==> config.mk <==
export PLATFORM = ihp-sg13g2
export DESIGN_NAME = core_fetch
export DESIGN_NICKNAME = d
export VERILOG_FILES = /design/src/rtl/core_pkg.sv /design/src/rtl/core_fetch_fifo.sv /design/src/rtl/core_fetch.sv
export SDC_FILE = /design/constraint.sdc
export NUM_CORES = 1
export LEC_CHECK = 0
export BUFFER_PORTS_ARGS = -buffer_cell sg13g2_buf_4
export CAP_MARGIN = 30
export CORE_MARGIN = 24
export CORE_UTILIZATION = 45
export DETAILED_ROUTE_END_ITERATION = 8
export HOLD_SLACK_MARGIN = 0.03
export PLACE_DENSITY = 0.73
export SYNTH_ARGS = -nofsm -noshare
export SYNTH_HDL_FRONTEND = slang
export SYNTH_SLANG_ARGS = --single-unit
==> constraint.sdc <==
create_clock -name CLK -period 3.22 [get_ports CLK]
set_input_delay 0.483 -clock CLK [delete_from_list [all_inputs] [get_ports CLK]]
set_output_delay 0.483 -clock CLK [all_outputs]
set_load 0.03 [all_outputs]
==> src/rtl/core_pkg.sv <==
// -----------------------------------------------------------------------------
// core_pkg
//   Shared constants for the RV32I front end (fetch and decode).
//   RV_NOP           canonical NOP encoding (addi x0, x0, 0)
//   DEFAULT_RESET_PC default first fetch address after reset
//   OP_*             major opcode values (inst[6:0]) used by core_decode
// -----------------------------------------------------------------------------
package core_pkg;

  localparam logic [31:0] RV_NOP           = 32'h0000_0013;
  localparam logic [31:0] DEFAULT_RESET_PC = 32'h0000_0000;

  localparam logic [6:0] OP_LUI    = 7'b0110111;
  localparam logic [6:0] OP_AUIPC  = 7'b0010111;
  localparam logic [6:0] OP_JAL    = 7'b1101111;
  localparam logic [6:0] OP_JALR   = 7'b1100111;
  localparam logic [6:0] OP_BRANCH = 7'b1100011;
  localparam logic [6:0] OP_LOAD   = 7'b0000011;
  localparam logic [6:0] OP_STORE  = 7'b0100011;
  localparam logic [6:0] OP_IMM    = 7'b0010011;
  localparam logic [6:0] OP_REG    = 7'b0110011;
  localparam logic [6:0] OP_FENCE  = 7'b0001111;
  localparam logic [6:0] OP_SYSTEM = 7'b1110011;

  // Word-align an address by clearing the two byte-offset bits.
  function automatic logic [31:0] word_align(input logic [31:0] addr);
    return addr & 32'hFFFF_FFFC;
  endfunction

endpackage

==> src/rtl/core_fetch_fifo.sv <==
// -----------------------------------------------------------------------------
// core_fetch_fifo
//   Prefetch buffer for core_fetch. Entries are {pc[63:32], inst[31:0]}.
//   The head entry lives in a dedicated output register (head_valid/head_data);
//   up to DEPTH further entries wait in storage behind it. When the head is
//   free (empty or popped) it is refilled from storage, or directly from the
//   push data when storage is empty, so a push and a pop in the same cycle
//   keep a back-to-back stream without a bubble.
// Ports
//   CLK, RST_N  clock, synchronous active-low reset
//   flush       drop every entry including the head (wins over push/pop)
//   push        write push_data (caller guarantees storage never overflows)
//   push_data   {pc, inst}
//   pop         consume the head entry (only meaningful while head_valid)
//   count       number of entries in storage, head register excluded
//   head_valid  head_data holds a real entry
//   head_data   registered head entry; {32'h0, BUBBLE} while empty
// -----------------------------------------------------------------------------
module core_fetch_fifo
  import core_pkg::*;
#(
  parameter int          DEPTH  = 2,
  parameter logic [31:0] BUBBLE = 32'h0000_0000
) (
  input  logic                   CLK,
  input  logic                   RST_N,
  input  logic                   flush,
  input  logic                   push,
  input  logic [63:0]            push_data,
  input  logic                   pop,
  output logic [$clog2(DEPTH):0] count,
  output logic                   head_valid,
  output logic [63:0]            head_data
);

  localparam int          AW        = $clog2(DEPTH);
  localparam int          CW        = AW + 1;
  localparam logic [63:0] IDLE_HEAD = {32'h0000_0000, BUBBLE};

  logic [63:0]   mem_r [DEPTH];
  logic [AW-1:0] wr_ptr_r;
  logic [AW-1:0] rd_ptr_r;
  logic [CW-1:0] count_r;
  logic          head_valid_r;
  logic [63:0]   head_data_r;

  logic          head_free_s;
  logic          stor_pop_s;
  logic          stor_push_s;
  logic          head_valid_nxt_s;
  logic [63:0]   head_data_nxt_s;
  logic [CW-1:0] count_nxt_s;

  // Head refill selection and storage occupancy bookkeeping.
  always_comb begin
    head_free_s      = ~head_valid_r | pop;
    stor_pop_s       = head_free_s & (count_r != {CW{1'b0}});
    // A push bypasses storage when it can go straight into a free head.
    stor_push_s      = push & ~(head_free_s & (count_r == {CW{1'b0}}));
    head_valid_nxt_s = head_valid_r;
    head_data_nxt_s  = head_data_r;
    count_nxt_s      = count_r;

    if (head_free_s) begin
      if (stor_pop_s) begin
        head_valid_nxt_s = 1'b1;
        head_data_nxt_s  = mem_r[rd_ptr_r];
      end else if (push) begin
        head_valid_nxt_s = 1'b1;
        head_data_nxt_s  = push_data;
      end else begin
        head_valid_nxt_s = 1'b0;
        head_data_nxt_s  = IDLE_HEAD;
      end
    end else begin
      head_valid_nxt_s = head_valid_r;
      head_data_nxt_s  = head_data_r;
    end

    case ({stor_push_s, stor_pop_s})
      2'b10:   count_nxt_s = count_r + CW'(1'b1);
      2'b01:   count_nxt_s = count_r - CW'(1'b1);
      default: count_nxt_s = count_r;
    endcase
  end

  // Pointers, occupancy and head register.
  always_ff @(posedge CLK) begin
    if (!RST_N) begin
      wr_ptr_r     <= {AW{1'b0}};
      rd_ptr_r     <= {AW{1'b0}};
      count_r      <= {CW{1'b0}};
      head_valid_r <= 1'b0;
      head_data_r  <= IDLE_HEAD;
    end else if (flush) begin
      wr_ptr_r     <= {AW{1'b0}};
      rd_ptr_r     <= {AW{1'b0}};
      count_r      <= {CW{1'b0}};
      head_valid_r <= 1'b0;
      head_data_r  <= IDLE_HEAD;
    end else begin
      if (stor_push_s) begin
        wr_ptr_r <= wr_ptr_r + AW'(1'b1);
      end
      if (stor_pop_s) begin
        rd_ptr_r <= rd_ptr_r + AW'(1'b1);
      end
      count_r      <= count_nxt_s;
      head_valid_r <= head_valid_nxt_s;
      head_data_r  <= head_data_nxt_s;
    end
  end

  // Storage array write port; contents need no reset.
  always_ff @(posedge CLK) begin
    if (stor_push_s && !flush) begin
      mem_r[wr_ptr_r] <= push_data;
    end
  end

  assign count      = count_r;
  assign head_valid = head_valid_r;
  assign head_data  = head_data_r;

endmodule

==> src/rtl/core_fetch.sv <==
// -----------------------------------------------------------------------------
// core_fetch
//   RV32I instruction fetch stage. Holds the PC, issues in-order word fetches,
//   buffers returned words in core_fetch_fifo and presents them to decode
//   with their PC. Redirect flushes the buffer and restarts at the target;
//   responses still in flight at that point are counted in kill_r and dropped.
// Ports
//   CLK, RST_N              clock, synchronous active-low reset
//   IMEM_REQ/ADDR/GNT       fetch request handshake (REQ & GNT)
//   IMEM_RVALID/RDATA       response, one cycle after each handshake, in order
//   STALL                   decode cannot accept; INST* held
//   REDIRECT/REDIRECT_PC    flush and restart (highest priority)
//   INST/INST_PC/INST_VALID registered instruction to decode
// Configuration
//   CORE_FETCH_NOP_BUBBLE_EN  when defined, INST shows RV_NOP while empty;
//                             otherwise INST shows 32'h0000_0000.
// -----------------------------------------------------------------------------
module core_fetch
  import core_pkg::*;
#(
  parameter logic [31:0] RESET_PC   = DEFAULT_RESET_PC,
  parameter int          FIFO_DEPTH = 2
) (
  input  logic        CLK,
  input  logic        RST_N,
  output logic        IMEM_REQ,
  output logic [31:0] IMEM_ADDR,
  input  logic        IMEM_GNT,
  input  logic        IMEM_RVALID,
  input  logic [31:0] IMEM_RDATA,
  input  logic        STALL,
  input  logic        REDIRECT,
  input  logic [31:0] REDIRECT_PC,
  output logic [31:0] INST,
  output logic [31:0] INST_PC,
  output logic        INST_VALID
);

`ifdef CORE_FETCH_NOP_BUBBLE_EN
  localparam logic [31:0] BUBBLE_INST = RV_NOP;
`else
  localparam logic [31:0] BUBBLE_INST = 32'h0000_0000;
`endif

  localparam int          CW         = $clog2(FIFO_DEPTH) + 1;
  localparam logic [CW:0] DEPTH_W    = (CW + 1)'(FIFO_DEPTH);
  localparam logic [31:0] RESET_PC_W = RESET_PC & 32'hFFFF_FFFC;

  logic [31:0]   pc_r;
  logic [31:0]   rsp_pc_r;
  logic [CW-1:0] out_r;
  logic [CW-1:0] kill_r;

  logic [CW-1:0] fifo_count_s;
  logic          head_valid_s;
  logic [63:0]   head_data_s;
  logic [CW:0]   occ_s;
  logic          req_s;
  logic          hs_s;
  logic          rv_live_s;
  logic          rv_dead_s;
  logic          push_s;
  logic          pop_s;
  logic [CW-1:0] out_nxt_s;
  logic [CW-1:0] kill_nxt_s;
  logic [CW-1:0] inflight_nxt_s;

  // Issue gating, response classification and in-flight counter updates.
  always_comb begin
    // Buffered plus live outstanding words must leave a slot for every response.
    occ_s     = {1'b0, fifo_count_s} + {1'b0, out_r};
    req_s     = RST_N & ~REDIRECT & (occ_s < DEPTH_W);
    hs_s      = req_s & IMEM_GNT;
    // Responses are in order, so killed ones always arrive before live ones.
    rv_dead_s = IMEM_RVALID & (kill_r != {CW{1'b0}});
    rv_live_s = IMEM_RVALID & (kill_r == {CW{1'b0}});
    push_s    = rv_live_s & ~REDIRECT;
    pop_s     = head_valid_s & ~STALL;

    case ({hs_s, rv_live_s})
      2'b10:   out_nxt_s = out_r + CW'(1'b1);
      2'b01:   out_nxt_s = out_r - CW'(1'b1);
      default: out_nxt_s = out_r;
    endcase

    if (rv_dead_s) begin
      kill_nxt_s = kill_r - CW'(1'b1);
    end else begin
      kill_nxt_s = kill_r;
    end

    // Everything still in flight after this cycle becomes dead on a redirect.
    inflight_nxt_s = out_nxt_s + kill_nxt_s;
  end

  // PC, response PC and in-flight counters.
  always_ff @(posedge CLK) begin
    if (!RST_N) begin
      pc_r     <= RESET_PC_W;
      rsp_pc_r <= 32'h0000_0000;
      out_r    <= {CW{1'b0}};
      kill_r   <= {CW{1'b0}};
    end else if (REDIRECT) begin
      pc_r     <= word_align(REDIRECT_PC);
      rsp_pc_r <= rsp_pc_r;
      out_r    <= {CW{1'b0}};
      kill_r   <= inflight_nxt_s;
    end else begin
      if (hs_s) begin
        pc_r     <= pc_r + 32'd4;
        rsp_pc_r <= pc_r;
      end
      out_r  <= out_nxt_s;
      kill_r <= kill_nxt_s;
    end
  end

  core_fetch_fifo #(
    .DEPTH  (FIFO_DEPTH),
    .BUBBLE (BUBBLE_INST)
  ) u_fifo (
    .CLK        (CLK),
    .RST_N      (RST_N),
    .flush      (REDIRECT),
    .push       (push_s),
    .push_data  ({rsp_pc_r, IMEM_RDATA}),
    .pop        (pop_s),
    .count      (fifo_count_s),
    .head_valid (head_valid_s),
    .head_data  (head_data_s)
  );

  assign IMEM_REQ   = req_s;
  assign IMEM_ADDR  = pc_r;
  assign INST       = head_data_s[31:0];
  assign INST_PC    = head_data_s[63:32];
  assign INST_VALID = head_valid_s;

endmodule
==> ihp-sg13g2_excerpts/config.mk <==
# Excerpt of ihp-sg13g2/config.mk
# A value set with ?= is a default, which the design's own settings replace.
export DONT_USE_CELLS += \
sg13g2_lgcp_1 \
sg13g2_sighold \
sg13g2_slgcp_1 \
sg13g2_dfrbp_2
export CORE_MARGIN ?= 17.5
export PLACE_DENSITY ?= 0.65
export MIN_ROUTING_LAYER    ?= Metal2
export MAX_ROUTING_LAYER    ?= Metal5
==> ihp-sg13g2_excerpts/tech.lef <==
# Excerpt of ihp-sg13g2/lef/sg13g2_tech.lef
LAYER Metal1
  TYPE ROUTING ;
  DIRECTION HORIZONTAL ;
  PITCH 0.42 ;
  WIDTH 0.16 ;
END Metal1
LAYER Metal2
  TYPE ROUTING ;
  DIRECTION VERTICAL ;
  PITCH 0.48 ;
  WIDTH 0.20 ;
END Metal2
LAYER Metal3
  TYPE ROUTING ;
  DIRECTION HORIZONTAL ;
  PITCH 0.42 ;
  WIDTH 0.20 ;
END Metal3
LAYER Metal4
  TYPE ROUTING ;
  DIRECTION VERTICAL ;
  PITCH 0.48 ;
  WIDTH 0.20 ;
END Metal4
LAYER Metal5
  TYPE ROUTING ;
  DIRECTION HORIZONTAL ;
  PITCH 0.42 ;
  WIDTH 0.20 ;
END Metal5
# Excerpt of ihp-sg13g2/lef/sg13g2_stdcell.lef
SITE CoreSite
  CLASS CORE ;
  SIZE 0.48 BY 3.78 ;
END CoreSite
==> ihp-sg13g2_excerpts/setRC.tcl <==
# Excerpt of ihp-sg13g2/setRC.tcl
# kohm/um and pF/um, for estimates until the routed wires are extracted.
set_layer_rc -layer Metal2 -resistance 2.53519E-03 -capacitance 1.69121E-04
set_layer_rc -layer Metal3 -resistance 1.54329E-03 -capacitance 1.82832E-04
set_layer_rc -layer Metal4 -resistance 6.31424E-04 -capacitance 1.66454E-04
set_layer_rc -layer Metal5 -resistance 6.84051E-04 -capacitance 8.57431E-05
set_wire_rc -signal -resistance 2.07259E-03 -capacitance 1.73072E-04
set_wire_rc -clock -resistance 2.48603E-03 -capacitance 1.44812E-04
==> ihp-sg13g2_excerpts/cells.lib <==
/* Parts of the Liberty data used for synthesis and timing (excerpt, values as in the source).
   Cells: for some kinds of gate, the type with the most instances after synthesis of the first run.
   It also covers part of the worst setup path after layout of the first run. Some of that path's
   arcs have their delay table, in full. The other tables are samples, cut to their first index
   points. Everything else is left out. */
/* ihp-sg13g2/lib/sg13g2_stdcell_typ_1p20V_25C.lib */
library (sg13g2_stdcell_typ_1p20V_25C) {
  delay_model : table_lookup;
  capacitive_load_unit (1,pf);
  leakage_power_unit : "1pW";
  time_unit : "1ns";
  voltage_unit : "1V";
  nom_temperature : 25;
  nom_voltage : 1.2;
  operating_conditions (sg13g2_stdcell_typ_1p20V_25C) {
    process : 1;
    temperature : 25;
    voltage : 1.2;
  }
  power_lut_template (POWER_7x7ds1) {
    variable_1 : input_transition_time;
    variable_2 : total_output_net_capacitance;
  }
  lu_table_template (TIMING_DELAY_7x7ds1) {
    variable_1 : input_net_transition;
    variable_2 : total_output_net_capacitance;
  }
  power_lut_template (passive_POWER_7x1ds1) {
    variable_1 : input_transition_time;
  }
  cell (sg13g2_buf_2) {
    area : 9.072;
    pin (X) {
      direction : "output";
      function : "A";
      timing () {
        related_pin : "A";
        timing_sense : positive_unate;
        timing_type : combinational;
        cell_rise (TIMING_DELAY_7x7ds1) {
          index_1 ("0.0186, 0.0966, 0.174, 0.3294, 0.6408, 1.263, 2.5074");
          index_2 ("0.001, 0.0468, 0.078, 0.1296, 0.216, 0.36, 0.6");
          values ( \
            "0.0560683, 0.126202, 0.169967, 0.241918, 0.362315, 0.562233, 0.895548", \
            "0.0935084, 0.164723, 0.20844, 0.280341, 0.400506, 0.601202, 0.934418", \
            "0.117733, 0.190429, 0.234213, 0.306203, 0.42641, 0.626761, 0.960431", \
            "0.152792, 0.229717, 0.272788, 0.344359, 0.46425, 0.664215, 0.997503", \
            "0.200937, 0.287749, 0.330368, 0.401223, 0.520785, 0.719891, 1.05289", \
            "0.26609, 0.368462, 0.411913, 0.48229, 0.601108, 0.800279, 1.13212", \
            "0.354724, 0.48041, 0.528316, 0.600564, 0.719995, 0.917843, 1.24889" \
          );
        }
      }
    }
    pin (A) {
      direction : "input";
      capacitance : 0.00261926;
    }
  }
  cell (sg13g2_dfrbpq_1) {
    area : 48.9888;
    cell_leakage_power : 510.516;
    pin (Q) {
      direction : "output";
      function : "IQ";
      timing () {
        related_pin : "CLK";
        timing_sense : non_unate;
        timing_type : rising_edge;
        cell_rise (TIMING_DELAY_7x7ds1) {
          index_1 ("0.0186, 0.0966, 0.174, 0.3294, 0.6408, 1.263, 2.5074");
          index_2 ("0.001, 0.0234, 0.039, 0.0648, 0.108, 0.18, 0.3");
          values ( \
            "0.156312, 0.221556, 0.264872, 0.336742, 0.456284, 0.655461, 0.98727", \
            "0.193883, 0.259702, 0.303134, 0.374646, 0.494267, 0.693571, 1.02603", \
            "0.219552, 0.28525, 0.328671, 0.400172, 0.519756, 0.718981, 1.05283", \
            "0.258003, 0.323679, 0.367198, 0.438686, 0.558207, 0.75734, 1.0894", \
            "0.313349, 0.378983, 0.422406, 0.494019, 0.613563, 0.812697, 1.14462", \
            "0.389671, 0.455303, 0.498808, 0.570266, 0.689911, 0.889149, 1.22102", \
            "0.492522, 0.55849, 0.601935, 0.673454, 0.793027, 0.992345, 1.32417" \
          );
        }
      }
    }
    pin (CLK) {
      direction : "input";
      capacitance : 0.00276968;
      internal_power () {
        rise_power (passive_POWER_7x1ds1) {
          index_1 ("0.0186, 0.0966, 0.174");
          values ( \
            "0.0110468, 0.0106605, 0.0106869" \
          );
        }
      }
    }
    pin (D) {
      direction : "input";
      capacitance : 0.00141962;
    }
    pin (RESET_B) {
      direction : "input";
      capacitance : 0.00508666;
    }
    ff (IQ,IQN) {
      clear : "RESET_B'";
      clocked_on : "CLK";
      next_state : "D";
    }
  }
  cell (sg13g2_mux2_1) {
    area : 18.144;
    cell_leakage_power : 246.339;
    pin (X) {
      direction : "output";
      function : "(!S*A0)+(S*A1)";
      internal_power () {
        related_pin : "S";
        rise_power (POWER_7x7ds1) {
          index_1 ("0.0186, 0.0966, 0.174");
          index_2 ("0.001, 0.0234");
          values ( \
            "0.00907677, 0.00945737", \
            "0.00898543, 0.00934673", \
            "0.00895423, 0.00924473" \
          );
        }
      }
    }
    pin (A0) {
      direction : "input";
      capacitance : 0.00278055;
    }
    pin (A1) {
      direction : "input";
      capacitance : 0.00288461;
    }
    pin (S) {
      direction : "input";
      capacitance : 0.00505031;
    }
  }
  cell (sg13g2_nand2_1) {
    area : 7.2576;
    cell_leakage_power : 81.2456;
    pin (Y) {
      direction : "output";
      function : "!(A*B)";
    }
    pin (A) {
      direction : "input";
      capacitance : 0.00288593;
    }
    pin (B) {
      direction : "input";
      capacitance : 0.00297812;
    }
  }
  cell (sg13g2_nor2_1) {
    area : 7.2576;
    pin (Y) {
      direction : "output";
      function : "!(A+B)";
      timing () {
        related_pin : "B";
        timing_sense : negative_unate;
        timing_type : combinational;
        cell_rise (TIMING_DELAY_7x7ds1) {
          index_1 ("0.0186, 0.0966, 0.174, 0.3294, 0.6408, 1.263, 2.5074");
          index_2 ("0.001, 0.0234, 0.039, 0.0648, 0.108, 0.18, 0.3");
          values ( \
            "0.0354437, 0.167884, 0.257977, 0.406183, 0.654438, 1.06774, 1.75696", \
            "0.0583183, 0.203188, 0.293381, 0.442158, 0.690831, 1.10461, 1.79402", \
            "0.0706742, 0.236449, 0.327929, 0.476635, 0.725244, 1.14, 1.82824", \
            "0.0875366, 0.294866, 0.395804, 0.54924, 0.798443, 1.21217, 1.90141", \
            "0.110238, 0.382659, 0.507416, 0.682432, 0.944948, 1.36212, 2.05097", \
            "0.139966, 0.503209, 0.664244, 0.885028, 1.19355, 1.64636, 2.34522", \
            "0.178398, 0.659607, 0.878351, 1.16965, 1.5666, 2.11326, 2.89652" \
          );
        }
      }
    }
    pin (A) {
      direction : "input";
      capacitance : 0.00304068;
    }
    pin (B) {
      direction : "input";
      capacitance : 0.00291906;
    }
  }
}
The excerpt's cells in the synthesized netlist of the first run
- instances and area (cell type ; count ; area (µm²)):
    dfrbpq_1 ; 256 ; 12541.1
    mux2_1 ; 196 ; 3556.2
    nand2_1 ; 142 ; 1030.6
    nor2_1 ; 24 ; 174.2
    buf_2 ; 16 ; 145.2
    types not in the excerpt (36) ; 461 ; 4722.1
    total ; 1095 ; 22169.4

Cell delays on the worst setup path of the routed design of the first run
With extracted wires. A load is pins plus wire; the timer also models wire resistance, so a delay can differ from the table's value at that load.
- kind: register to register
- launch clock arrival: 0.2866 ns
- arcs (cell type ; arc ; transitions ; input wire delay (ns) ; input transition (ns) ; load capacitance (pF) ; arc delay (ns)):
    dfrbpq_1 ; CLK -> Q ; rise -> rise ; 0.0000 ; 0.0240 ; 0.0336 ; 0.2522
    or2_1 ; A -> X ; rise -> rise ; 0.0002 ; 0.1415 ; 0.0351 ; 0.2068
    buf_1 ; A -> X ; rise -> rise ; 0.0004 ; 0.1483 ; 0.0258 ; 0.1703
    nor2_1 ; A -> Y ; rise -> fall ; 0.0002 ; 0.1120 ; 0.0119 ; 0.0913
    nand2b_1 ; A_N -> Y ; fall -> fall ; 0.0001 ; 0.0626 ; 0.0130 ; 0.1323
    nor2_1 ; B -> Y ; fall -> rise ; 0.0001 ; 0.1178 ; 0.0373 ; 0.2922
    buf_2 ; A -> X ; rise -> rise ; 0.0010 ; 0.3177 ; 0.0568 ; 0.2396
    buf_1 ; A -> X ; rise -> rise ; 0.0018 ; 0.1240 ; 0.0561 ; 0.2477
    mux2_1 ; S -> X ; rise -> fall ; 0.0001 ; 0.2326 ; 0.0038 ; 0.2128
- data arrival time: 2.1357 ns
- data required time: 3.3873 ns
- slack: 1.2516 ns

==> results.cfg, run 1 <==
[timing]
holdWs_ps = 301.4
hold_viol = 0
slew_headroom = 0.7973
final.min_clock_period_ps = 1968
fin_max_slew_vios = 0
fanout_violations = 0
worst_clock_skew_ps = 10.74
timing.final.crit_share = 0.6113
fmax_ghz = 0.5080
timing.setup.tns_ps = 0
setup_viol_count_final = 0
unrepaired_setup_endpoints_after_global_routing = no
tightest_slew_ps = 508.2

[yosys]
mappedNetlistArea_um2 = 22170
syn-mean-instance-area_um2 = 20.25
synthMostInstantiatedCell = dfrbpq_1
synth_flop_cell = dfrbpq_1
yosys.cell_types.count = 41
synth_top_cell_by_area = dfrbpq_1
synth_common_cells = dfrbpq_1 (256), mux2_1 (196), nand2_1 (142)
synth_top_area_share = 0.5657
postSynthRegisterBits = 256
synth_sequential_area_ratio = 0.5657
synth_top_cells_by_area = dfrbpq_1 (57%), mux2_1 (16%), a21oi_1 (5.1%), nand2_1 (4.6%), a22oi_1 (3.3%)
ys_warn_count = 1
syn_inst = 1095

[setup_path]
critical_path.startpoint = u_fifo.count[1]
required_time_at_the_endpoint_of_the_critical_path_ps = 3390
timing.critical_path.arrival_ps = 2140
worstSetupStartpointType = flop
worstPathCellList = or2_1 > buf_1 > nor2_1 > nand2b_1 > nor2_1 > buf_2 > buf_1 > mux2_1
worstSetupPathType = reg -> reg
regToRegStartpoint = u_fifo.count[1]
timing.critical_path.buf_inv = 3
critPathSlowestCell = nor2_1
critical_path_cell_count = 8
path_delay_family = simple AND/OR/NAND/NOR gates
reg2reg_setup_slack_ps = 1250
crit-reg2reg-capture = u_fifo.mem_r[0][15]
cp-end-kind = flop
timing.critical_path.to = u_fifo.mem_r[0][15]
ff2ff_path_depth = 8
crit_path_max_fanout = 8
cpPeakStageDelay_ps = 290

[clocking]
cts.repair.resized = 0
cts-buffers-inserted = 41
clock-root-buffer = buf_8
postCtsHoldBufs = 0
setup_buffers_after_cts = 0
h-tree-depth = 3
clkSinkCount = 256
worst_setup_hold_path_clk_slew_ps = 20
cts_tree = done
clkLatencyLatePin_ps = 290
maximum_buffer_depth_of_the_clock_tree = 3

[die]
initial_utilization = 0.4560
top_level_ports = 168
die_height_um = 270.0
design.core.area_um2 = 48620
design.die.area_um2 = 72880
tapCellCount = 0
rows = 58
fp.dieW_um = 270.0

[finish]
area_growth_pct = 25.02
antennaDiodeCount = 0
num-nets-final = 1634
final_layout_size_suffix_gt1_frac = 0.1383
seqCellArea_um2 = 12540
num-fill-cells = 2530
multiInputGateArea_um2 = 8406

[route]
route.detailed.wl_per_inst_um = 27.05
postRouteWirelength_um = 42250
ant_nets = 0
drtIter0Drc = 406
drt-vias-per-instance = 5.712
vias = 8922
drt_pass1_iterations = 4
drcViolationCount = 0

[placed_design]
detailed_place_hpwl_um = 33100
gp_congestion = 0.5397
numPortBuffers = 161

[power]
worst_ir_drop_vdd_mv = 6.063
power.density_cell_area_nw_per_um2 = 272.3
cellLeakagePower_nw = 1480

[run_status]
status = completed

[min_path]
min_delay_worst_type = reg -> reg

[global_route]
global_route_overflow = 0
antenna_found_initial = 0
grt_pass1_vias = 9440
globalRouteTotalUtil = 0.07507
grt_max_degree = 9
grt_pass1_wl_um = 64810

[flow_run]
cap_violations = 0
-- layer usage --
metal / routed length, µm / vias to the layer above / global-route usage
Metal2: 21180 / 4055 / 0.1707
Metal4: 467 / 2 / 0.0004729
Metal3: 20600 / 120 / 0.1325
Metal5: 10 / - / 0
Metal1: - / 4745 / -
-- report_power, final --
| group | internal [mW] | switching, mW |
|---|---|---|
| clock | 1.65 | 0.903 |
| sequential | 4.49 | 0.0686 |
| combinational | 0.209 | 0.225 |
| total | 6.35 | 1.20 |
-- state kept, by name, summed over array words and instances (netlist names), named ones only --
name,count
IMEM_ADDR,30
kill_r,2
out_r,2
rsp_pc_r,30
u_fifo.count,2
u_fifo.head_data,62
u_fifo.head_valid,1
u_fifo.mem_r,124
u_fifo.rd_ptr_r,1
u_fifo.wr_ptr_r,1
-- cells by family after synthesis --
group	after synthesis	share of synthesized area
XOR/XNOR	16	0.01048
multiplexers	197	0.1621
other	2	0.0006547
AO/OA/AOI/OAI	240	0.1052
AND/OR/NAND/NOR	267	0.1012
buffers and inverters	117	0.05459
flip-flops	256	0.5657
-- layout make-up --
type,instances,area share
clock buffers,41,0.06002
inverters,16,0.003207
multi-input cells,720,0.3033
flip-flops and latches,256,0.4524
tie cells,260,0.06808
repair buffers,269,0.1130
-- worst register-to-register path: stages, from the launching register on --
cell      delay [ps]
dfrbpq_1         250
or2_1            210
buf_1            170
nor2_1            90
nand2b_1         130
nor2_1           290
buf_2            240
buf_1            250
mux2_1           210
-- how the worst min path moves through the flow --
stage / cells past startpoint / startpoint / to
floorplan: 2 / rsp_pc_r[31] / rsp_pc_r[31]
global placement: 2 / u_fifo.head_data[0] / u_fifo.head_data[0]
detailed placement: 2 / u_fifo.head_data[0] / u_fifo.head_data[0]
CTS: 2 / u_fifo.head_data[0] / u_fifo.head_data[0]
global route: 1 / u_fifo.mem_r[0][7] / u_fifo.mem_r[0][7]
finish: 2 / u_fifo.head_data[0] / u_fifo.head_data[0]
-- placed cells by master (no fill, tap or decap), types with 6 or more instances in the layout --
| cell | netlist | routed |
|---|---|---|
| a21oi_1 | 125 | 125 |
| buf_8 | 18 | 9 |
| and2_1 | 13 | 13 |
| o21ai_1 | 39 | 39 |
| nor3_1 | 13 | 13 |
| xnor2_1 | 13 | 13 |
| nand3_1 | 20 | 20 |
| buf_16 | 0 | 32 |
| nor2_1 | 24 | 24 |
| inv_1 | 15 | 15 |
| nor2b_1 | 7 | 7 |
| tiehi | 1 | 256 |
| nand2_1 | 142 | 142 |
| buf_4 | 7 | 161 |
| buf_1 | 58 | 102 |
| mux2_1 | 196 | 196 |
| a22oi_1 | 68 | 68 |
| buf_2 | 16 | 6 |
| nor4_1 | 8 | 8 |
| nand4_1 | 12 | 12 |
| nand2b_1 | 9 | 9 |
| dfrbpq_1 | 256 | 256 |
-- per-stage QoR --
stage	instance area, µm²	setup slack, ps	util	total power [mW]	std cells
after global placement	26050	1025	0.5359	5.015	1521
after global routing	27720	1049	0.5701	7.749	1562
after detailed placement	26050	979.5	0.5359	5.024	1521
after CTS	27720	1203	0.5701	7.577	1562
final	27720	1252	0.5701	7.549	1562
after floorplan	24040	1445	-	4.871	1353
(Power assumes the default switching activity.)
==> run 2: changes to the inputs <==
--- a/config.mk
+++ b/config.mk
@@ -5,13 +5,14 @@
 export SDC_FILE = /design/constraint.sdc
 export NUM_CORES = 1
 export LEC_CHECK = 0
+export ABC_AREA = 1
 export BUFFER_PORTS_ARGS = -buffer_cell sg13g2_buf_4
 export CAP_MARGIN = 30
 export CORE_MARGIN = 24
 export CORE_UTILIZATION = 45
 export DETAILED_ROUTE_END_ITERATION = 8
 export HOLD_SLACK_MARGIN = 0.03
-export PLACE_DENSITY = 0.73
+export PLACE_DENSITY = 0.76
 export SYNTH_ARGS = -nofsm -noshare
 export SYNTH_HDL_FRONTEND = slang
 export SYNTH_SLANG_ARGS = --single-unit
==> constraint.sdc (replaced) <==
create_clock -name CLK -period 1.63 [get_ports CLK]
set_input_delay 0.2445 -clock CLK [delete_from_list [all_inputs] [get_ports CLK]]
set_output_delay 0.2445 -clock CLK [all_outputs]
set_load 0.03 [all_outputs]
==> results.cfg, run 2 <==
[run_status]
status = finished with violations
failed_checks = negative setup slack

[timing]
fanout_violations = 0
slew_headroom = 0.8928
timing.final.crit_share = 1.310
timing.setup.tns_ps = -3955
tightest_slew_ps = 268.9
setup_viol_count_final = 13
hold_viol = 0
final.min_clock_period_ps = 2135
fmax_ghz = 0.4684
fin_max_slew_vios = 0
worst_clock_skew_ps = 6.284
setup_slack_ps = -504.8
unrepaired_setup_endpoints_after_global_routing = yes

[die]
top_level_ports = 168
fp.dieW_um = 265.0
design.core.area_um2 = 45930
tapCellCount = 0
die_height_um = 265.0
rows = 56
initial_utilization = 0.4615
design.die.area_um2 = 70240

[finish]
antennaDiodeCount = 0
top_register = u_fifo.mem_r
final_layout_size_suffix_gt1_frac = 0.1549
num-fill-cells = 2328
layout.cell_area.non_filler_um2 = 27970
mostFrequentLayoutCells = tiehi (256), dfrbpq_1 (253), a21oi_1 (198)
largest_register_ff_count = 124
area_growth_pct = 31.98
final_common_cell = tiehi
num-nets-final = 1834

[yosys]
synth_flop_cell = dfrbpq_1
syn_inst = 1212
synth_xor_area_frac = 0.006165
postSynthRegisterBits = 256
ys_warn_count = 1
yosys-mux-area-fraction = 0.05309
synth_top_cells_by_area = dfrbpq_1 (59%), a21oi_1 (8.5%), mux2_1 (5.3%), nand2_1 (4.7%), o21ai_1 (4.5%)
synthMostInstantiatedCell = dfrbpq_1
synth_top_cell_by_area = dfrbpq_1
synth_top_area_share = 0.5918
synth_compound_gate_area_share = 0.1739
synth_common_cells = dfrbpq_1 (256), a21oi_1 (198), nand2_1 (136)
yosys.cell_types.count = 28
syn-mean-instance-area_um2 = 17.49
synth-simple-area-share = 0.1137
synth_sequential_area_ratio = 0.5918
mappedNetlistArea_um2 = 21190
synth_comb_area_leader = compound AO/OA/AOI/OAI gates

[power]
cellLeakagePower_nw = 1305
power.density_cell_area_nw_per_um2 = 576.8
p_comb_frac = 0.092
totalPowerFinal_mw = 16.14
worst_ir_drop_vdd_mv = 11.71
internal_power_mw = 13.34
power.share.clock = 0.310
power.switching_mw = 2.797
switching_share = 0.1733
p_seq_frac = 0.598

[flow_run]
cap_violations = 0

[setup_path]
cp-end-kind = flop
worstSetupPathType = reg -> reg
crit_path_max_fanout = 5
timing.critical_path.arrival_ps = 2290
worstSetupStartpointType = flop
ff2ff_path_depth = 15
required_time_at_the_endpoint_of_the_critical_path_ps = 1790

[route]
drt_pass1_iterations = 4
postRouteWirelength_um = 43550
drtIter0Drc = 469
route.detailed.wl_per_inst_um = 24.72
ant_nets = 0
vias = 9614
drt-vias-per-instance = 5.456
drcViolationCount = 0

[clocking]
cts_tree = done
worst_setup_hold_path_clk_slew_ps = 20
cts-buffers-inserted = 41
clkSinkCount = 256
h-tree-depth = 3
postCtsHoldBufs = 0
clkLatencyLatePin_ps = 290
maximum_buffer_depth_of_the_clock_tree = 3
clock-root-buffer = buf_8

[global_route]
grt_pass1_vias = 10100
antenna_found_initial = 0
grt_max_degree = 9
globalRouteTotalUtil = 0.08133
global_route_overflow = 0
grt_pass1_wl_um = 67290

[placed_design]
detailedPlace.worstSlack_ps = -542.4
gp_congestion = 0.5377
placed_cell_areas_um2 = 26170
numPortBuffers = 161
detailed_place_hpwl_um = 34100

[min_path]
worst_hold_path.num_cells = 3
min_delay_worst_type = in -> reg
==> run 2: cell count changes after synthesis, moves of 11 or more <==
cell     previous run  this run
o21ai_1            39       106
mux2_1            196        62
nand3_1            20        41
inv_1              15        95
buf_8              18         3
nor2_1             24        86
buf_1              58        92
a22oi_1            68        79
a21oi_1           125       198
buf_2              16         0
==> run 2: final timing paths <==
path | startpoint | endpoint | slack (ps)
worst max-delay path | IMEM_ADDR[4] | IMEM_ADDR[29] | -500
worst min-delay path | IMEM_RDATA[5] | u_fifo.head_data[5] | 140
worst max register to register | IMEM_ADDR[4] | IMEM_ADDR[29] | -500
worst min register to register | u_fifo.mem_r[0][47] | u_fifo.mem_r[0][47] | 290
==> run 2: cell families after synthesis <==
family | count (synthesis)
other | 2
XOR/XNOR | 9
flip-flops | 256
buffers and inverters | 192
AO/OA/AOI/OAI | 388
multiplexers | 62
AND/OR/NAND/NOR | 303
==> run 2: repair_timing <==
action | CTS | global route
pin swaps | 7 | 5
gates resized for setup | 12 | 8
setup buffers | 37 | 8
setup endpoints to repair | 13 | 37
hold endpoints to repair | 0 | 0
==> run 2: cell type report <==
class                           count  area, µm²  share of cell area
Sequential cell                   256      12550              0.4485
Multi-Input combinational cell    762       7401              0.2646
Timing Repair Buffer              348       3941              0.1409
Tie cell                          260       1887             0.06746
Clock buffer                       41       1664             0.05948
Inverter                           95      533.4             0.01907
==> run 2: power by group through the flow <==
| stage | clock network, mW | logic [mW] | registers (mW) |
|---|---|---|---|
| after floorplan | 0 | 0.919 | 9.71 |
| after global placement | 0 | 1.41 | 9.69 |
| after detailed placement | 0 | 1.46 | 9.71 |
| final | 5.00 | 1.48 | 9.65 |
| after global routing | 5.29 | 1.65 | 9.69 |
| after CTS | 5.06 | 1.47 | 9.65 |
==> run 2: routing by layer <==
metal	up-vias	wire length [µm]	track usage
Metal1	5193	-	-
Metal2	4317	22210	0.1931
Metal3	104	20610	0.1373
Metal4	0	731	0.0004330
Metal5	-	0	0
==> run 2: critical path, stage by stage (launching register included) <==
cell and delay (ps):
dfrbpq_2 180, nand3_1 120, nor3_2 110, nand4_1 170
nor3_2 110, nand4_1 170, nor3_2 140, nand4_1 180
nor3_2 120, nand4_1 170, nor3_2 130, buf_2 140
nand3_1 110, nand2_1 60, nand2_1 50, a21oi_1 60
==> run 2: per-stage QoR <==
| stage | utilization | hold WS, ps | cells |
|---|---|---|---|
| 6_report | 0.6091 | 136.0 | 1762 |
| 5_1_grt | 0.6091 | 102.9 | 1762 |
| 4_1_cts | 0.6118 | 104.2 | 1783 |
| 3_5_place_dp | 0.5697 | 280.1 | 1709 |
| 3_3_place_gp | 0.5697 | 270.2 | 1709 |
| 2_1_floorplan | - | 263.3 | 1470 |
==> run 3: changes to the inputs <==
==> constraint.sdc (replaced) <==
create_clock -name CLK -period 1.63 [get_ports CLK]
set_input_delay 0.0815 -clock CLK [delete_from_list [all_inputs] [get_ports CLK]]
set_output_delay 0.0815 -clock CLK [all_outputs]
set_load 0.03 [all_outputs]
==> results.cfg, run 3 (synthesized netlist as in run 2, its figures left out) <==
[finish]
num-fill-cells = 2244
utilization = 0.6259
mostFrequentLayoutCells = tiehi (256), dfrbpq_1 (253), a21oi_1 (197)
num-nets-final = 1890
final_layout_size_suffix_gt1_frac = 0.1436
final_common_cell = tiehi
layoutNonFillerInstCount = 1818
antennaDiodeCount = 0
area_growth_pct = 35.62
top_register = u_fifo.mem_r
layout.cell_area.non_filler_um2 = 28740
largest_register_ff_count = 124

[clocking]
cts-buffers-inserted = 41
maximum_buffer_depth_of_the_clock_tree = 3
h-tree-depth = 3
cts_tree = done
clkSinkCount = 256
clkLatencyLatePin_ps = 290
worst_setup_hold_path_clk_slew_ps = 20
clock-root-buffer = buf_8

[run_status]
status = finished with violations
failed_checks = negative setup slack

[timing]
timing.setup.tns_ps = -5166
fmax_ghz = 0.4499
worst_clock_skew_ps = 7.802
setup_slack_ps = -592.9
timing.final.crit_share = 1.364
final.min_clock_period_ps = 2223
slew_headroom = 0.8581
setup_viol_count_final = 14
hold_viol = 0
unrepaired_setup_endpoints_after_global_routing = yes
fanout_violations = 0
holdWs_ps = 53.44
tightest_slew_ps = 355.7
fin_max_slew_vios = 0

[route]
drcViolationCount = 0
vias = 9923
drt-vias-per-instance = 5.458
route.detailed.wl_per_inst_um = 24.70
drt_pass1_iterations = 4
ant_nets = 0
drtIter0Drc = 451
postRouteWirelength_um = 44910

[power]
power.density_cell_area_nw_per_um2 = 565.1
totalPowerFinal_mw = 16.24
cellLeakagePower_nw = 1279
worst_ir_drop_vdd_mv = 19.81

[die]
die_height_um = 265.0
fp.dieW_um = 265.0
tapCellCount = 0
rows = 56
top_level_ports = 168
initial_utilization = 0.4615
design.die.area_um2 = 70240
design.core.area_um2 = 45930

[setup_path]
crit_path_max_fanout = 6
cpMostUsedCell = nor3_2
worstPathCellList = nand3_1 > nor3_2 > nand4_1 > buf_1 > nor3_2 > nand4_1 > nor3_2 > nand4_1 > nor3_2 > nand4_1 > buf_2 > nor3_2 > buf_4 > nand3_1 > nand2_1 > nand2_1 > a21oi_1
worstSetupPathType = reg -> reg
cpPeakStageDelay_ps = 180
path_delay_family = simple AND/OR/NAND/NOR gates
timing.critical_path.arrival_ps = 2390
required_time_at_the_endpoint_of_the_critical_path_ps = 1790
critPathSlowestCell = dfrbpq_2
cp-end-kind = flop
worstSetupStartpointType = flop
timing.critical_path.buf_inv = 3

[global_route]
metal2_usage = 0.2048
grt_max_degree = 9
globalRouteTotalUtil = 0.08391
grt_pass1_wl_um = 70050
grt_pass1_vias = 10500
global_route.usage.metal4 = 0.0001856
gr-max-usage-layer = Metal2
antenna_found_initial = 0
grt_use_metal3 = 0.1375
global_route_overflow = 0

[min_path]
min_delay_worst_type = in -> reg

[placed_design]
detailed_place_hpwl_um = 33960
detailedPlace.worstSlack_ps = -519.9
gp_congestion = 0.5473
placed_cells = 1705
numPortBuffers = 161
placed_cell_areas_um2 = 26000

[flow_run]
cap_violations = 0
-- run 3: cell types whose count changed in the layout (fill, tap and decap cells not counted), moves of 2 or more --
cell	previous run	this run
inv_1	88	91
dlygate4sd3_1	0	53
inv_2	6	4
buf_2	27	25
buf_8	18	12
buf_1	144	156
-- run 3: worst paths after layout --
kind              endpoint            start  slack, ps  depth (start not counted)
max          IMEM_ADDR[29]     IMEM_ADDR[2]       -590                         17
min          IMEM_ADDR[21]  REDIRECT_PC[21]         50                          3
max reg2reg  IMEM_ADDR[29]     IMEM_ADDR[2]       -590                         17
min reg2reg           flop  u_fifo.rd_ptr_r        290                          1
-- run 3: power by group --
part | switching [mW] | internal [mW] | total, mW
logic | 0.835 | 0.742 | 1.58
clock network | 1.76 | 3.25 | 5.02
registers | 0.240 | 9.41 | 9.65
total | 2.84 | 13.4 | 16.2
-- run 3: final cells by class --
| cell class | instances | area (µm²) | area share |
|---|---|---|---|
| timing repair buffer | 404 | 4719 | 0.1642 |
| inverter | 95 | 524.4 | 0.01824 |
| tie | 260 | 1887 | 0.06565 |
| multi-input combinational | 762 | 7403 | 0.2575 |
| sequential | 256 | 12550 | 0.4365 |
| clock buffer | 41 | 1664 | 0.05788 |
-- run 3: routing by layer --
| layer | vias up | wire length (µm) |
|---|---|---|
| Metal1 | 5304 | - |
| Metal2 | 4490 | 24030 |
| Metal3 | 126 | 20260 |
| Metal4 | 3 | 602 |
| Metal5 | - | 8 |
-- run 3: what timing repair did --
| item | 4_1_cts | 5_1_grt |
|---|---|---|
| hold buffers | 53 | 0 |
| setup buffers | 22 | 12 |
| endpoints found under the setup margin | 12 | 80 |
| gates resized for setup | 5 | 18 |
| pin swaps | 6 | 12 |
| endpoints found under the hold margin | 120 | 0 |
| cloned | 0 | 0 |
-- run 3: worst min-delay path, delay by kind of cell --
kind	cells	cell delay, ps
buf+inv	1	60
compound gates	2	170
